<file path="src/rtl/cla_pkg.sv">
// Shared sizing and stage-1 payload type for the pipelined CLA adder.
// Imported by cla_group4 and cla_adder32_pipe.
package cla_pkg;

  localparam int CLA_WIDTH   = 32;
  localparam int CLA_GROUP   = 4;
  localparam int CLA_NGROUPS = CLA_WIDTH / CLA_GROUP;

  typedef struct packed {
    logic [CLA_WIDTH-1:0]   p;
    logic [CLA_WIDTH-1:0]   g;
    logic [CLA_NGROUPS-1:0] G;
    logic [CLA_NGROUPS-1:0] P;
    logic                   c0;
  } s1_t;

endpackage

</file>
<file path="src/rtl/cla_group4.sv">
// 4-bit carry-lookahead group cell (combinational).
// in: g,p[3:0], ci; out: internal carries c[3:1], group G/P.
module cla_group4 (
  input  logic [3:0] g,
  input  logic [3:0] p,
  input  logic       ci,
  output logic [3:1] c,
  output logic       G,
  output logic       P
);

  assign c[1] = g[0]
              | (p[0] & ci);
  assign c[2] = g[1]
              | (p[1] & g[0])
              | (p[1] & p[0] & ci);
  assign c[3] = g[2]
              | (p[2] & g[1])
              | (p[2] & p[1] & g[0])
              | (p[2] & p[1] & p[0] & ci);

  assign G = g[3]
           | (p[3] & g[2])
           | (p[3] & p[2] & g[1])
           | (p[3] & p[2] & p[1] & g[0]);
  assign P = &p;

endmodule

</file>
<file path="src/rtl/cla_adder32_pipe.sv">
// 2-stage pipelined 32-bit CLA add/sub with valid/ready on both sides.
// in: a,b,cin,sub,in_valid,out_ready; out: sum,cout,ovf,zero,out_valid,in_ready.
module cla_adder32_pipe
  import cla_pkg::*;
#(
  parameter int WIDTH = CLA_WIDTH,
  parameter int GROUP = CLA_GROUP
) (
  input  logic             clk,
  input  logic             rst_n,
  input  logic             in_valid,
  output logic             in_ready,
  input  logic [WIDTH-1:0] a,
  input  logic [WIDTH-1:0] b,
  input  logic             cin,
  input  logic             sub,
  output logic             out_valid,
  input  logic             out_ready,
  output logic [WIDTH-1:0] sum,
  output logic             cout,
  output logic             ovf,
  output logic             zero
);

  localparam int NG = WIDTH / GROUP;

  logic s1_valid;
  logic adv2;

  assign adv2     = ~out_valid | out_ready;
  assign in_ready = ~s1_valid | adv2;

  // ---------------- stage 1 ----------------
  logic [WIDTH-1:0] bb;
  logic [WIDTH-1:0] p1;
  logic [WIDTH-1:0] g1;
  logic [NG-1:0]    gg1;
  logic [NG-1:0]    pp1;
  logic [3*NG-1:0]  c1_unused;
  s1_t              s1_d;
  s1_t              s1_q;

  assign bb = sub ? ~b : b;
  assign p1 = a ^ bb;
  assign g1 = a & bb;

  for (genvar k = 0; k < NG; k++) begin : g_s1
    cla_group4 u_grp (
      .g  (g1[GROUP*k +: 4]),
      .p  (p1[GROUP*k +: 4]),
      .ci (1'b0),
      .c  (c1_unused[3*k +: 3]),
      .G  (gg1[k]),
      .P  (pp1[k])
    );
  end

  always_comb begin
    s1_d    = '0;
    s1_d.p  = p1;
    s1_d.g  = g1;
    s1_d.G  = gg1;
    s1_d.P  = pp1;
    s1_d.c0 = sub | cin;
  end

  always_ff @(posedge clk or negedge rst_n) begin
    if (!rst_n) begin
      s1_valid <= 1'b0;
      s1_q     <= '0;
    end else if (in_ready) begin
      s1_valid <= in_valid;
      if (in_valid) s1_q <= s1_d;
    end
  end

  // ---------------- stage 2 ----------------
  // Group carries are sum-of-products over all lower
  // groups, so no carry ripples from group to group.
  logic [NG:0]      cg;
  logic [WIDTH-1:0] c2;
  logic [2*NG-1:0]  gp2_unused;
  logic [WIDTH-1:0] sum_d;

  always_comb begin
    logic t_acc;
    logic t_pp;
    t_acc = 1'b0;
    t_pp  = 1'b0;
    cg    = '0;
    cg[0] = s1_q.c0;
    for (int k = 0; k < NG; k++) begin
      t_acc = s1_q.G[k];
      t_pp  = s1_q.P[k];
      for (int j = k - 1; j >= 0; j--) begin
        t_acc = t_acc | (t_pp & s1_q.G[j]);
        t_pp  = t_pp & s1_q.P[j];
      end
      cg[k+1] = t_acc | (t_pp & s1_q.c0);
    end
  end

  for (genvar k = 0; k < NG; k++) begin : g_s2
    assign c2[GROUP*k] = cg[k];
    cla_group4 u_grp (
      .g  (s1_q.g[GROUP*k +: 4]),
      .p  (s1_q.p[GROUP*k +: 4]),
      .ci (cg[k]),
      .c  (c2[GROUP*k+1 +: 3]),
      .G  (gp2_unused[2*k]),
      .P  (gp2_unused[2*k+1])
    );
  end

  assign sum_d = s1_q.p ^ c2;

  always_ff @(posedge clk or negedge rst_n) begin
    if (!rst_n) begin
      out_valid <= 1'b0;
      sum       <= '0;
      cout      <= 1'b0;
      ovf       <= 1'b0;
      zero      <= 1'b0;
    end else if (adv2) begin
      out_valid <= s1_valid;
      if (s1_valid) begin
        sum  <= sum_d;
        cout <= cg[NG];
        ovf  <= cg[NG] ^ c2[WIDTH-1];
        zero <= ~|sum_d;
      end
    end
  end

endmodule

</file>
<file path="config.mk">
export PLATFORM = ihp-sg13g2
export DESIGN_NAME = cla_adder32_pipe
export DESIGN_NICKNAME = d
export VERILOG_FILES = /design/src/rtl/cla_pkg.sv /design/src/rtl/cla_group4.sv /design/src/rtl/cla_adder32_pipe.sv
export SDC_FILE = /design/constraint.sdc
export NUM_CORES = 1
export LEC_CHECK = 0
export ABC_AREA = 1
export BUFFER_PORTS_ARGS = -buffer_cell sg13g2_buf_2
export CAP_MARGIN = 10
export CELL_PAD_IN_SITES_DETAIL_PLACEMENT = 1
export CELL_PAD_IN_SITES_GLOBAL_PLACEMENT = 1
export CORE_ASPECT_RATIO = 0.5
export CORE_UTILIZATION = 51
export CTS_CLUSTER_DIAMETER = 30
export CTS_CLUSTER_SIZE = 4
export DETAILED_ROUTE_END_ITERATION = 16
export PLACE_DENSITY_LB_ADDON = 0.12
export SYNTH_ARGS = -nofsm -noshare
export SYNTH_HDL_FRONTEND = slang
export SYNTH_HIERARCHICAL = 1
export SYNTH_SLANG_ARGS = --single-unit
</file>
<file path="constraint.sdc">
create_clock -name clk -period 4.7 [get_ports clk]
set_input_delay 0 -clock clk [delete_from_list [all_inputs] [get_ports clk]]
set_output_delay 0 -clock clk [all_outputs]
set_load 0.05 [all_outputs]
</file>
== Yosys cells after proc, flatten, opt, wreduce, memory -nomap -nowiden ==
Cells that the tools add are included.

* Register bits: 117
* Bits of input ports: 70
* Output and inout port bits: 37
* Logic and storage cells: 318

* Muxes and demuxes: 1
* Bitwise operators: 294
* Reductions and logical operators: 12

{| class="wikitable"
|+ Operators by type and width
! operator !! number
|-
| 1-bit AND || 176
|-
| 1-bit bitwise OR || 111
|-
| 32-bit XOR || 2
|-
| 32-bit AND || 1
|-
| 32-bit 2-to-1 mux || 1
|-
| 32-bit inverter || 1
|-
| 4-bit AND reduction || 8
|-
| 32-bit OR reduction || 1
|-
| 2-bit AND reduction || 2
|-
| 1-bit inverter || 2
|-
| 1-bit zero test || 1
|-
| 1-bit XOR || 1
|}

== Longest topological paths before layout ==
Gate-level depths: netlist of run 1.

* Depth in word-level cells: 13
* Depth in mapped cells: 26
* Depth with buffers taken out: 26

== Cells and area by module ==
Netlist of run 1, hierarchy kept.

{| class="wikitable"
|+ By module, submodules not included
! module !! times used !! cells an instance !! area each (sq um) !! seq. area each (sq um)
|-
| cla_adder32_pipe || 1 || 460 || 10,202.4 || 5,780.7
|-
| cla_group4 || 16 || 12 || 114.3 || 0.0
|}

== Worst setup path after synthesis of run 1 ==
Ideal clock, no wire load.

* Kind: register -> register
* Start point: reg s1_q (netlist bit c2[0])
* End point: reg zero
* Library setup time: 0.118 ns
* Arrival time: 1.851 ns
* Required time: 4.582 ns
* Path slack: 2.731 ns
* Stages on the path, launching flop included: 27
* Path buffers: 0
* Period minus slack after synthesis: 1.969 ns
* Cell sequence: dfrbpq_1 > nand2_2 > nand2_2 > nand2_2 > nand2_2 > nand2_2 > nand2_2 > nand2_2 > nand2_2 > nand2_2 > nand2_2 > nand2_2 > nand2_2 > nand2_2 > nand2_2 > nand3_1 > nand2_2 > nand2_2 > nand2_2 > xor2_1 > nor4_1 > nand4_1 > nor2_1 > nand3_1 > nor4_2 > nand2_1 > nand2_1

* Cells in the longest elaborated chain, start to end: 7
* Elaborated cells on any way between the ends: 65
* Classes of those cells: bitwise: 63; reduce/logical: 2

{| class="wikitable"
|+ RTL lines
! item !! RTL line !! text
|-
| start: declaration || cla_adder32_pipe.sv:41 || <nowiki>s1_t s1_q;</nowiki>
|-
| start signal: assignment || cla_adder32_pipe.sv:70 || <nowiki>s1_q <= '0;</nowiki>
|-
| start signal: assignment || cla_adder32_pipe.sv:73 || <nowiki>if (in_valid) s1_q <= s1_d;</nowiki>
|-
| 1-bit AND (*) || cla_adder32_pipe.sv:99 || <nowiki>cg[k+1] = t_acc | (t_pp & s1_q.c0);</nowiki>
|-
| 1-bit bitwise OR (*) || cla_adder32_pipe.sv:99 ||
|-
| via c2[4] || cla_adder32_pipe.sv:81 || <nowiki>logic [WIDTH-1:0] c2;</nowiki>
|-
| 1-bit AND (on tied branches) || cla_group4.sv:13, cla_group4.sv:16, cla_group4.sv:20 ||
|-
| 1-bit bitwise OR (on tied branches) || cla_group4.sv:13, cla_group4.sv:16, cla_group4.sv:20 ||
|-
| 32-bit XOR (*) || cla_adder32_pipe.sv:115 || <nowiki>assign sum_d = s1_q.p ^ c2;</nowiki>
|-
| 32-bit OR reduction (*) || cla_adder32_pipe.sv:130 || <nowiki>zero <= ~|sum_d;</nowiki>
|-
| 1-bit zero test (*) || cla_adder32_pipe.sv:130 ||
|-
| end signal: assignment || cla_adder32_pipe.sv:130 ||
|-
| end: declaration || cla_adder32_pipe.sv:22 || <nowiki>output logic zero</nowiki>
|}

The timed path passes the listed nets; every way through them passes the cells marked *.
A chain may end at the register's enable or synchronous reset.

== Worst setup path after layout of run 1 ==
Same ends and word-level chain as after synthesis.

==> results of run 1 <==
[per-layer routing]
metal,part of all wire [%],GRT usage (%)
Metal3,42,13.3
Metal5,0,0
Metal2,57,21.7
Metal4,0.48,0
[state kept, by name (all words and copies together), names as in the netlist]
signal     flops
out_valid      1
zero           1
sum           32
ovf            1
s1_q          72
c2             1
cout           1
s1_valid       1
[per-stage QoR]
step,instances,hold slack (ns)
final,716,0.0154
after global routing,716,0.0130
after CTS,715,0.000921
after detailed placement,672,0.208
after global placement,672,0.213
after floorplan,547,0.0970
[area by class of cell]
class                   instances  share of cell area, %
clock inverters                 2                 0.0842
clock buffers                  17                   5.79
repair buffers                169                   12.7
flip-flops and latches        110                   41.7
inverters                      27                   1.21
multi-input cells             391                   38.5
[cell usage in the layout (no fill, tap or decap), types with 2 or more instances in the layout]
| cell | count |
|---|---|
| dfrbpq_1 | 110 |
| buf_2 | 106 |
| mux2_1 | 87 |
| xnor2_1 | 72 |
| nand2_2 | 41 |
| buf_1 | 38 |
| nor2b_1 | 32 |
| nand2_1 | 28 |
| inv_1 | 26 |
| dlygate4sd3_1 | 25 |
| nor2_1 | 24 |
| a21oi_1 | 24 |
| xor2_1 | 24 |
| buf_16 | 16 |
| a21oi_2 | 16 |
| nand3_1 | 13 |
| o21ai_1 | 13 |
| a21o_1 | 9 |
| nor4_1 | 6 |
| inv_2 | 2 |
[worst max-delay path: stages, from the launching register on]
cell and delay [ns]:
dfrbpq_1 0.22, nand2_2 0.05, nand2_2 0.07, nand2_2 0.04, nand2_2 0.08, nand2_2 0.05, nand2_2 0.08, nand2_2 0.05
nand2_2 0.09, nand2_2 0.05, nand2_2 0.08, nand2_2 0.05, nand2_2 0.08, nand2_2 0.04, nand2_2 0.09, nand3_1 0.09
nand2_2 0.08, nand2_2 0.04, nand2_2 0.07, xor2_1 0.12, nor4_1 0.14, nand4_1 0.18, nor2_1 0.08, nand3_1 0.12
nor4_2 0.14, nand2_1 0.07, nand2_1 0.04
[power groups by stage]
stage	clock network, mW	logic (mW)	registers, mW
2_1_floorplan	0	0.422	1.95
3_3_place_gp	0	0.893	1.75
3_5_place_dp	0	0.913	1.75
4_1_cts	0.786	0.930	1.74
5_1_grt	0.818	0.994	1.77
6_report	0.776	0.920	1.74
[what timing repair did]
action / 4_1_cts / 5_1_grt
endpoints found under the hold margin: 37 / 1
setup buffers: 0 / 0
hold buffers: 24 / 1
[path summary, 6_finish.rpt]
check | start | endpoint | slack [ns] | cells after the start
max in group asynchronous | rst_n | s1_q[37]$_DFFE_PN0P_ | 3.64 | 5
setup / recovery | c2[0]$_DFFE_PN0P_ | zero$_DFFE_PN0P_ | 2.30 | 26
min in group asynchronous | rst_n | s1_q[51]$_DFFE_PN0P_ | 0.27 | 2
hold / removal | a[17] | s1_q[34]$_DFFE_PN0P_ | 0.02 | 3
hold reg to reg | ovf$_DFFE_PN0P_ | ovf$_DFFE_PN0P_ | 0.29 | 2
setup reg to reg | c2[0]$_DFFE_PN0P_ | zero$_DFFE_PN0P_ | 2.30 | 26
==> impl_metrics.yaml, run 1 <==
timing:
  timing.fmax_mhz: 417
  max_slew_margin_pct: 89.4
  fin_crit_sh_pct: 51.1
  hold_viol_final: 0
  worst_slew_pin_slew_ns: 0.265
  fin_ws_ns: 2.30
  final-max-slew-violation-count: 0
  fin_skew_ns: 0.00469
  rsz0062_at_grt: "no"
  finalSetupTns_ns: 0
  setup_viol: 0
  min_period_ns: 2.40
  drv_fanout: 1
routing:
  wire_per_inst_um: 28.8
  viasPerCell: 5.87
  dr_wl_metal4_um: 100
  metal3_length_mm: 8.75
  wl_metal2_mm: 11.8
  routed_wl_mm: 20.7
  vias: 4205
  first_pass_iters: 4
  drc: 0
  ant_nets: 0
  drt_iter0_drc: 142
global_route:
  grt_pass1_wl_mm: 32.7
  grt_pass1_vias: 4712
  antenna_found_initial: 0
  grt_usage_pct: 8.51
  grt_start_max_net_pins: 17
  grt_overflow: 0
status:
  status: "complete, but fails checks"
  violations: "max-fanout violations"
finish:
  drive_gt1_share_pct: 25.7
  antenna_cells: 0
  fin_util_pct: 64.5
  num-fill-cells: 1196
  final_area_um2: 12900
  final_net_count: 786
  multi_input_area_um2: 4980
  area_growth_pct: 21.0
  area.sequential_um2: 5390
critical_path:
  path_class: "register to register"
  worstSetupStartpointType: "register"
  cp-end-kind: "register"
  critPathMaxFanout: 5
  cp.required_ns: 4.88
  crit_arrival_ns: 2.58
clock_network:
  clockBufferDepth: 2
  cts_root_buf: "buf_8"
  cts_resized: 0
  cts_inserted_buffers: 17
  cts_tree: "done"
  insertion_delay_ns: 0.30
  path_clk_slew_ns: 0.03
  cts_sinks: 110
  h-tree-depth: 4
placement:
  hpwlAfterDp_mm: 16.4
  numPortBuffers: 106
  placed_area_um2: 11800
  place_congestion: 0.482
  place_ws_ns: 2.33
power:
  switching_share_pct: 27.5
  p_leak_nw: 475
  seqPwrFrac_pct: 50.6
  vdd_ir_drop_max_v: 0.00510
  p_clk_share_pct: 22.6
  p_switching_mw: 0.943
  p_comb_share_pct: 26.8
  total_power_mw: 3.43
  p_per_area_nw_per_um2: 265
  p_int_mw: 2.49
synth:
  yosys_warnings: 19
  syn_area_per_cell_um2: 19.5
  netlist_area_um2: 10700
  syn_nets: 617
  syn_inst: 547
die:
  nWellTaps: 0
  dieArea_um2: 32900
  die_height_um: 137
  initial_core_util_pct: 53.3
  io-pin-count: 107
  core-area_um2: 20000
  die_x_um: 240
  rows: 26
hold_path:
  hold_class: "input port to register"
run:
  max-cap-violations: 0
Power figures use the tool's default switching activity.
==> inputs of run 2 (changes only) <==
--- a/config.mk
+++ b/config.mk
@@ -11,7 +11,7 @@
 export CELL_PAD_IN_SITES_DETAIL_PLACEMENT = 1
 export CELL_PAD_IN_SITES_GLOBAL_PLACEMENT = 1
 export CORE_ASPECT_RATIO = 0.5
-export CORE_UTILIZATION = 51
+export CORE_UTILIZATION = 43
 export CTS_CLUSTER_DIAMETER = 30
 export CTS_CLUSTER_SIZE = 4
 export DETAILED_ROUTE_END_ITERATION = 16
==> constraint.sdc (replaced) <==
create_clock -name clk -period 2 [get_ports clk]
set_input_delay 0 -clock clk [delete_from_list [all_inputs] [get_ports clk]]
set_output_delay 0 -clock clk [all_outputs]
set_load 0.05 [all_outputs]
==> impl_metrics.yaml, run 2 (synthesis gave the netlist of run 1 again) <==
status:
  status: "complete, but fails checks"
  violations: "max-fanout violations, negative setup slack"
power:
  p_comb_share_pct: 27.4
  p_leak_nw: 729
  p_switching_mw: 2.22
  seqPwrFrac_pct: 50.2
  vdd_ir_drop_max_v: 0.0125
  switching_share_pct: 27.4
  p_clk_share_pct: 22.4
  p_per_area_nw_per_um2: 615
  p_int_mw: 5.90
critical_path:
  worstSetupStartpointType: "register"
  crit_arrival_ns: 2.19
  cp_cell_sequence: "nand2_2 -> nand2_2 -> nand2_2 -> nand2_2 -> nand2_2 -> nand2_2 -> nand2_2 -> nand2_2 -> nand2_2 -> nand2_2 -> buf_1 -> nand3_1 -> nand2_2 -> nand2_2 -> nand2_2 -> xor2_1 -> nor4_1 -> buf_1 -> nand3_1 -> nor2_1 -> nand3_1 -> nor4_2 -> nand2_1 -> nand2_1"
  crit_family: "simple AND/OR/NAND/NOR gates"
  cpMostUsedCell: "nand2_2"
  path_class: "register to register"
  cp-end-kind: "register"
  rr_worst_depth: 24
  r2r_setup_slack_ns: -0.005
  critPathSlowestCell: "dfrbpq_2"
  cp_slowest_stage_delay_ns: 0.18
  critPathMaxFanout: 2
  worst_r2r_endpoint: "zero$_DFFE_PN0P_"
  worstReg2RegStart: "s1_q[1]$_DFFE_PN0P_"
  path_buf_inv: 2
  cp.required_ns: 2.18
  setup.worst_path.start: "s1_q[1]$_DFFE_PN0P_"
timing:
  fin_skew_ns: 0.00698
  timing.fmax_mhz: 499
  drv_fanout: 1
  setup_viol: 1
  worst_slew_pin_slew_ns: 0.272
  final-max-slew-violation-count: 0
  max_slew_margin_pct: 89.1
  rsz0062_at_grt: "yes"
  min_period_ns: 2.01
  fin_crit_sh_pct: 100
  finalSetupTns_ns: -0.00522
  fin_ws_ns: -0.00522
  hold_viol_final: 0
placement:
  dp_cells: 688
  hpwlAfterDp_mm: 16.9
  place_congestion: 0.473
  numPortBuffers: 106
global_route:
  antenna_found_initial: 0
  grt_pass1_vias: 4782
  grt_start_max_net_pins: 17
  grt_pass1_wl_mm: 32.8
  grt_overflow: 0
  grt_usage_pct: 7.57
finish:
  largest_register: "s1_q"
  drive_gt1_share_pct: 25.9
  final_net_count: 814
  layout_commonest_cell: "buf_2"
  antenna_cells: 0
  num-fill-cells: 1543
  area_growth_pct: 23.6
  largest_reg_flops: 72
  fin_cells: 744
  final_cell_mix: "111 x buf_2, 108 x dfrbpq_1, 87 x mux2_1"
  reg_top3: "s1_q x72, sum x32"
clock_network:
  h-tree-depth: 4
  cts_sinks: 110
  insertion_delay_ns: 0.30
  cts_root_buf: "buf_8"
  path_clk_slew_ns: 0.03
  clockBufferDepth: 2
  cts_inserted_buffers: 17
  cts_tree: "done"
die:
  die_height_um: 146
  nWellTaps: 0
  rows: 29
  die_x_um: 258
  dieArea_um2: 37800
  initial_core_util_pct: 43.9
  core-area_um2: 24400
  io-pin-count: 107
routing:
  viasPerCell: 5.56
  vias: 4138
  wire_per_inst_um: 28.1
  ant_nets: 0
  routed_wl_mm: 20.9
  drt_iter0_drc: 163
  drc: 0
  first_pass_iters: 4
run:
  max-cap-violations: 0
hold_path:
  hold_depth: 3
  hold_class: "input port to register"
  min_to: "s1_q[56]$_DFFE_PN0P_"
  hp-start: "a[7]"
[run 2: cell count changes in the layout (fill, tap and decap cells not counted)]
cell and change:
buf_1 +19, buf_2 +5, dfrbpq_1 -2, dfrbpq_2 +2, dlygate4sd3_1 +4, nor4_1 -2, nor4_2 +2
[run 2: worst max path at each step]
stage,endpoint,slack (ns),cells past startpoint
detailed placement,zero$_DFFE_PN0P_,-0.09,26
CTS,zero$_DFFE_PN0P_,-0.02,26
finish,zero$_DFFE_PN0P_,-0.005,24
floorplan,zero$_DFFE_PN0P_,0.03,26
global placement,zero$_DFFE_PN0P_,0.05,26
global route,zero$_DFFE_PN0P_,-0.22,26
[run 2: power groups by stage]
stage / clock network, mW / registers, mW / logic [mW]
3_3_place_gp: 0 / 4.10 / 2.18
5_1_grt: 1.92 / 4.15 / 2.43
6_report: 1.82 / 4.08 / 2.22
2_1_floorplan: 0 / 4.57 / 0.992
4_1_cts: 1.84 / 4.09 / 2.26
3_5_place_dp: 0 / 4.10 / 2.20
[run 2: area by class of cell]
class	count	area [µm²]	area share [%]
Inverter	27	156	1.18
Sequential cell	110	5390	40.8
Timing Repair Buffer	197	1890	14.3
Clock buffer	17	749	5.67
Multi-Input combinational cell	391	5010	37.9
Clock inverter	2	10.9	0.0824
[run 2: what timing repair did]
item                                    4_1_cts  5_1_grt
endpoints found under the setup margin        1        1
setup buffers                                 8        0
hold buffers                                 29        0
gates resized for setup                       4        0
pin swaps                                     5        2
hold endpoints to repair                     44        0
[run 2: worst register-to-register path, delay by kind of cell, from the launching register on]
| kind | cells | stage delay [ns] |
|---|---|---|
| buf+inv | 2 | 0.21 |
| flops | 1 | 0.18 |
| xor+xnor | 1 | 0.11 |
| simple gates | 21 | 1.37 |
[run 2: through the flow]
| stage | setup slack (ns) | utilization, % | cell area (µm²) | total power [mW] | hold slack (ns) |
|---|---|---|---|---|---|
| 6_report | -0.00522 | 54.2 | 13200 | 8.12 | 0.0200 |
| 5_1_grt | -0.224 | 54.2 | 13200 | 8.49 | 0.0201 |
| 4_1_cts | -0.0186 | 54.2 | 13200 | 8.19 | 0.000254 |
| 3_5_place_dp | -0.0922 | 48.8 | 11900 | 6.31 | 0.244 |
| 3_3_place_gp | 0.0511 | 48.8 | 11900 | 6.28 | 0.232 |
| 2_1_floorplan | 0.0330 | - | 10700 | 5.57 | 0.0970 |
[run 2: metal layers]
metal	vias to the layer above	part of all wire, %	global-route usage, %	wire length (µm)
Metal3	13	44	12.4	9110
Metal1	2299	-	-	-
Metal5	-	0	0	0
Metal4	0	0.23	0	49
Metal2	1826	56	18.4	11800
==> inputs of run 3 (changes only) <==
--- a/config.mk
+++ b/config.mk
@@ -16,6 +16,7 @@
 export CTS_CLUSTER_SIZE = 4
 export DETAILED_ROUTE_END_ITERATION = 16
 export PLACE_DENSITY_LB_ADDON = 0.12
+export REMOVE_ABC_BUFFERS = 1
 export SYNTH_ARGS = -nofsm -noshare
 export SYNTH_HDL_FRONTEND = slang
 export SYNTH_HIERARCHICAL = 1
==> impl_metrics.yaml, run 3 (synthesis gave the netlist of run 1 again) <==
clock_network:
  insertion_delay_ns: 0.30
  clockBufferDepth: 2
  cts_sinks: 110
  path_clk_slew_ns: 0.03
  cts_inserted_buffers: 17
  h-tree-depth: 4
  cts_root_buf: "buf_8"
  cts_tree: "done"
timing:
  fin_crit_sh_pct: 103
  fin_hold_ws_ns: 0.0186
  hold_viol_final: 0
  fin_skew_ns: 0.00552
  min_period_ns: 2.05
  drv_fanout: 1
  timing.fmax_mhz: 488
  rsz0062_at_grt: "yes"
  fin_ws_ns: -0.0511
  max_slew_margin_pct: 90.3
  setup_viol: 1
  worst_slew_pin_slew_ns: 0.244
  final-max-slew-violation-count: 0
routing:
  wire_per_inst_um: 27.8
  first_pass_iters: 4
  drt_iter0_drc: 124
  ant_nets: 0
  vias: 4241
  viasPerCell: 5.63
  drc: 0
  routed_wl_mm: 20.9
status:
  violations: "max-fanout violations, negative setup slack"
  status: "complete, but fails checks"
die:
  dieArea_um2: 37800
  initial_core_util_pct: 43.9
  die_height_um: 146
  core-area_um2: 24400
  io-pin-count: 107
  rows: 29
  nWellTaps: 0
  die_x_um: 258
finish:
  reg_top3: "s1_q x72, sum x32"
  largest_register: "s1_q"
  final_net_count: 823
  drive_gt1_share_pct: 26.8
  largest_reg_flops: 72
  final_cell_mix: "115 x buf_2, 107 x dfrbpq_1, 87 x mux2_1"
  antenna_cells: 0
  layout_commonest_cell: "buf_2"
  area_growth_pct: 24.5
critical_path:
  r2r_setup_slack_ns: -0.05
  path_class: "register to register"
  critPathMaxFanout: 2
  worstReg2RegStart: "s1_q[9]$_DFFE_PN0P_"
  rr_worst_depth: 26
  cp.required_ns: 2.18
  cp-end-kind: "register"
  critPathSlowestCell: "dfrbpq_2"
  cp_slowest_stage_delay_ns: 0.19
  worstSetupStartpointType: "register"
  cpMostUsedCell: "nand2_2"
  worst_r2r_endpoint: "zero$_DFFE_PN0P_"
  path_buf_inv: 2
  crit_family: "simple AND/OR/NAND/NOR gates"
  crit_arrival_ns: 2.23
hold_path:
  hold_depth: 3
  min_to: "s1_q[72]$_DFFE_PN0P_"
  hold_class: "input port to register"
  hp-start: "a[23]"
power:
  p_per_area_nw_per_um2: 613
  total_power_mw: 8.16
  p_leak_nw: 726
  vdd_ir_drop_max_v: 0.00662
global_route:
  grt_usage_pct: 7.58
  grt_pass1_vias: 4888
  grt_overflow: 0
  grt_start_max_net_pins: 17
  grt_pass1_wl_mm: 33.2
  antenna_found_initial: 0
placement:
  place_ws_ns: -0.116
  numPortBuffers: 106
  place_congestion: 0.480
  hpwlAfterDp_mm: 16.8
run:
  max-cap-violations: 0
==> run 3: changes by cell type in the layout (fill, tap and decap cells not counted), sizes merged <==
cell,before,now
buf,185,195
dlygate4sd3,29,28
==> run 3: worst max-delay path by stage <==
stage	startpoint	to	slack [ns]	cells past startpoint
after floorplan	out_valid$_DFFE_PN0P_	s1_q[49]$_DFFE_PN0P_	-0.72	4
after global placement	s1_q[1]$_DFFE_PN0P_	zero$_DFFE_PN0P_	0.05	26
after detailed placement	s1_q[9]$_DFFE_PN0P_	zero$_DFFE_PN0P_	-0.12	26
after CTS	c2[0]$_DFFE_PN0P_	zero$_DFFE_PN0P_	-0.06	26
after global routing	c2[0]$_DFFE_PN0P_	zero$_DFFE_PN0P_	-0.23	26
final	s1_q[9]$_DFFE_PN0P_	zero$_DFFE_PN0P_	-0.05	26
==> run 3: final cells by class <==
cell class | instances | area, µm²
fillers | 1518 | 11100
flip-flops and latches | 110 | 5390
multi-input cells | 391 | 5020
repair buffers | 206 | 1970
clock buffers | 17 | 749
inverters | 27 | 156
clock inverters | 2 | 10.9
==> run 3: what timing repair did <==
| item | 4_1_cts | 5_1_grt |
|---|---|---|
| setup endpoints to repair | 1 | 1 |
| setup buffers | 6 | 3 |
| hold endpoints to repair | 39 | 0 |
| hold buffers | 28 | 0 |
| gates resized for setup | 3 | 5 |
| pin swaps | 6 | 7 |
==> run 3: power by group <==
part	internal [mW]	switching (mW)
sequential	3.79	0.299
combinational	0.922	1.33
clock	1.20	0.623
total	5.91	2.25
==> run 3: metal layers <==
metal	wire length [µm]	track usage, %
Metal2	11300	18.1
Metal3	9570	12.7
Metal4	75	0
Metal5	2	0
==> run 3: tightest hold or removal path, cell delays in order <==
cell and delay (ns):
buf_2 0.06, xnor2_1 0.09, mux2_1 0.12
==> run 3: metrics by stage <==
| step | setup TNS, ns | instances | util (%) | instance area (µm²) |
|---|---|---|---|---|
| global placement | 0 | 698 | 49.2 | 12000 |
| floorplan | -27.19 | 528 | - | 10500 |
| detailed placement | -0.116 | 698 | 49.2 | 12000 |
| finish | -0.0511 | 753 | 54.6 | 13300 |
| global route | -0.227 | 753 | 54.6 | 13300 |
| CTS | -0.0598 | 751 | 54.5 | 13300 |
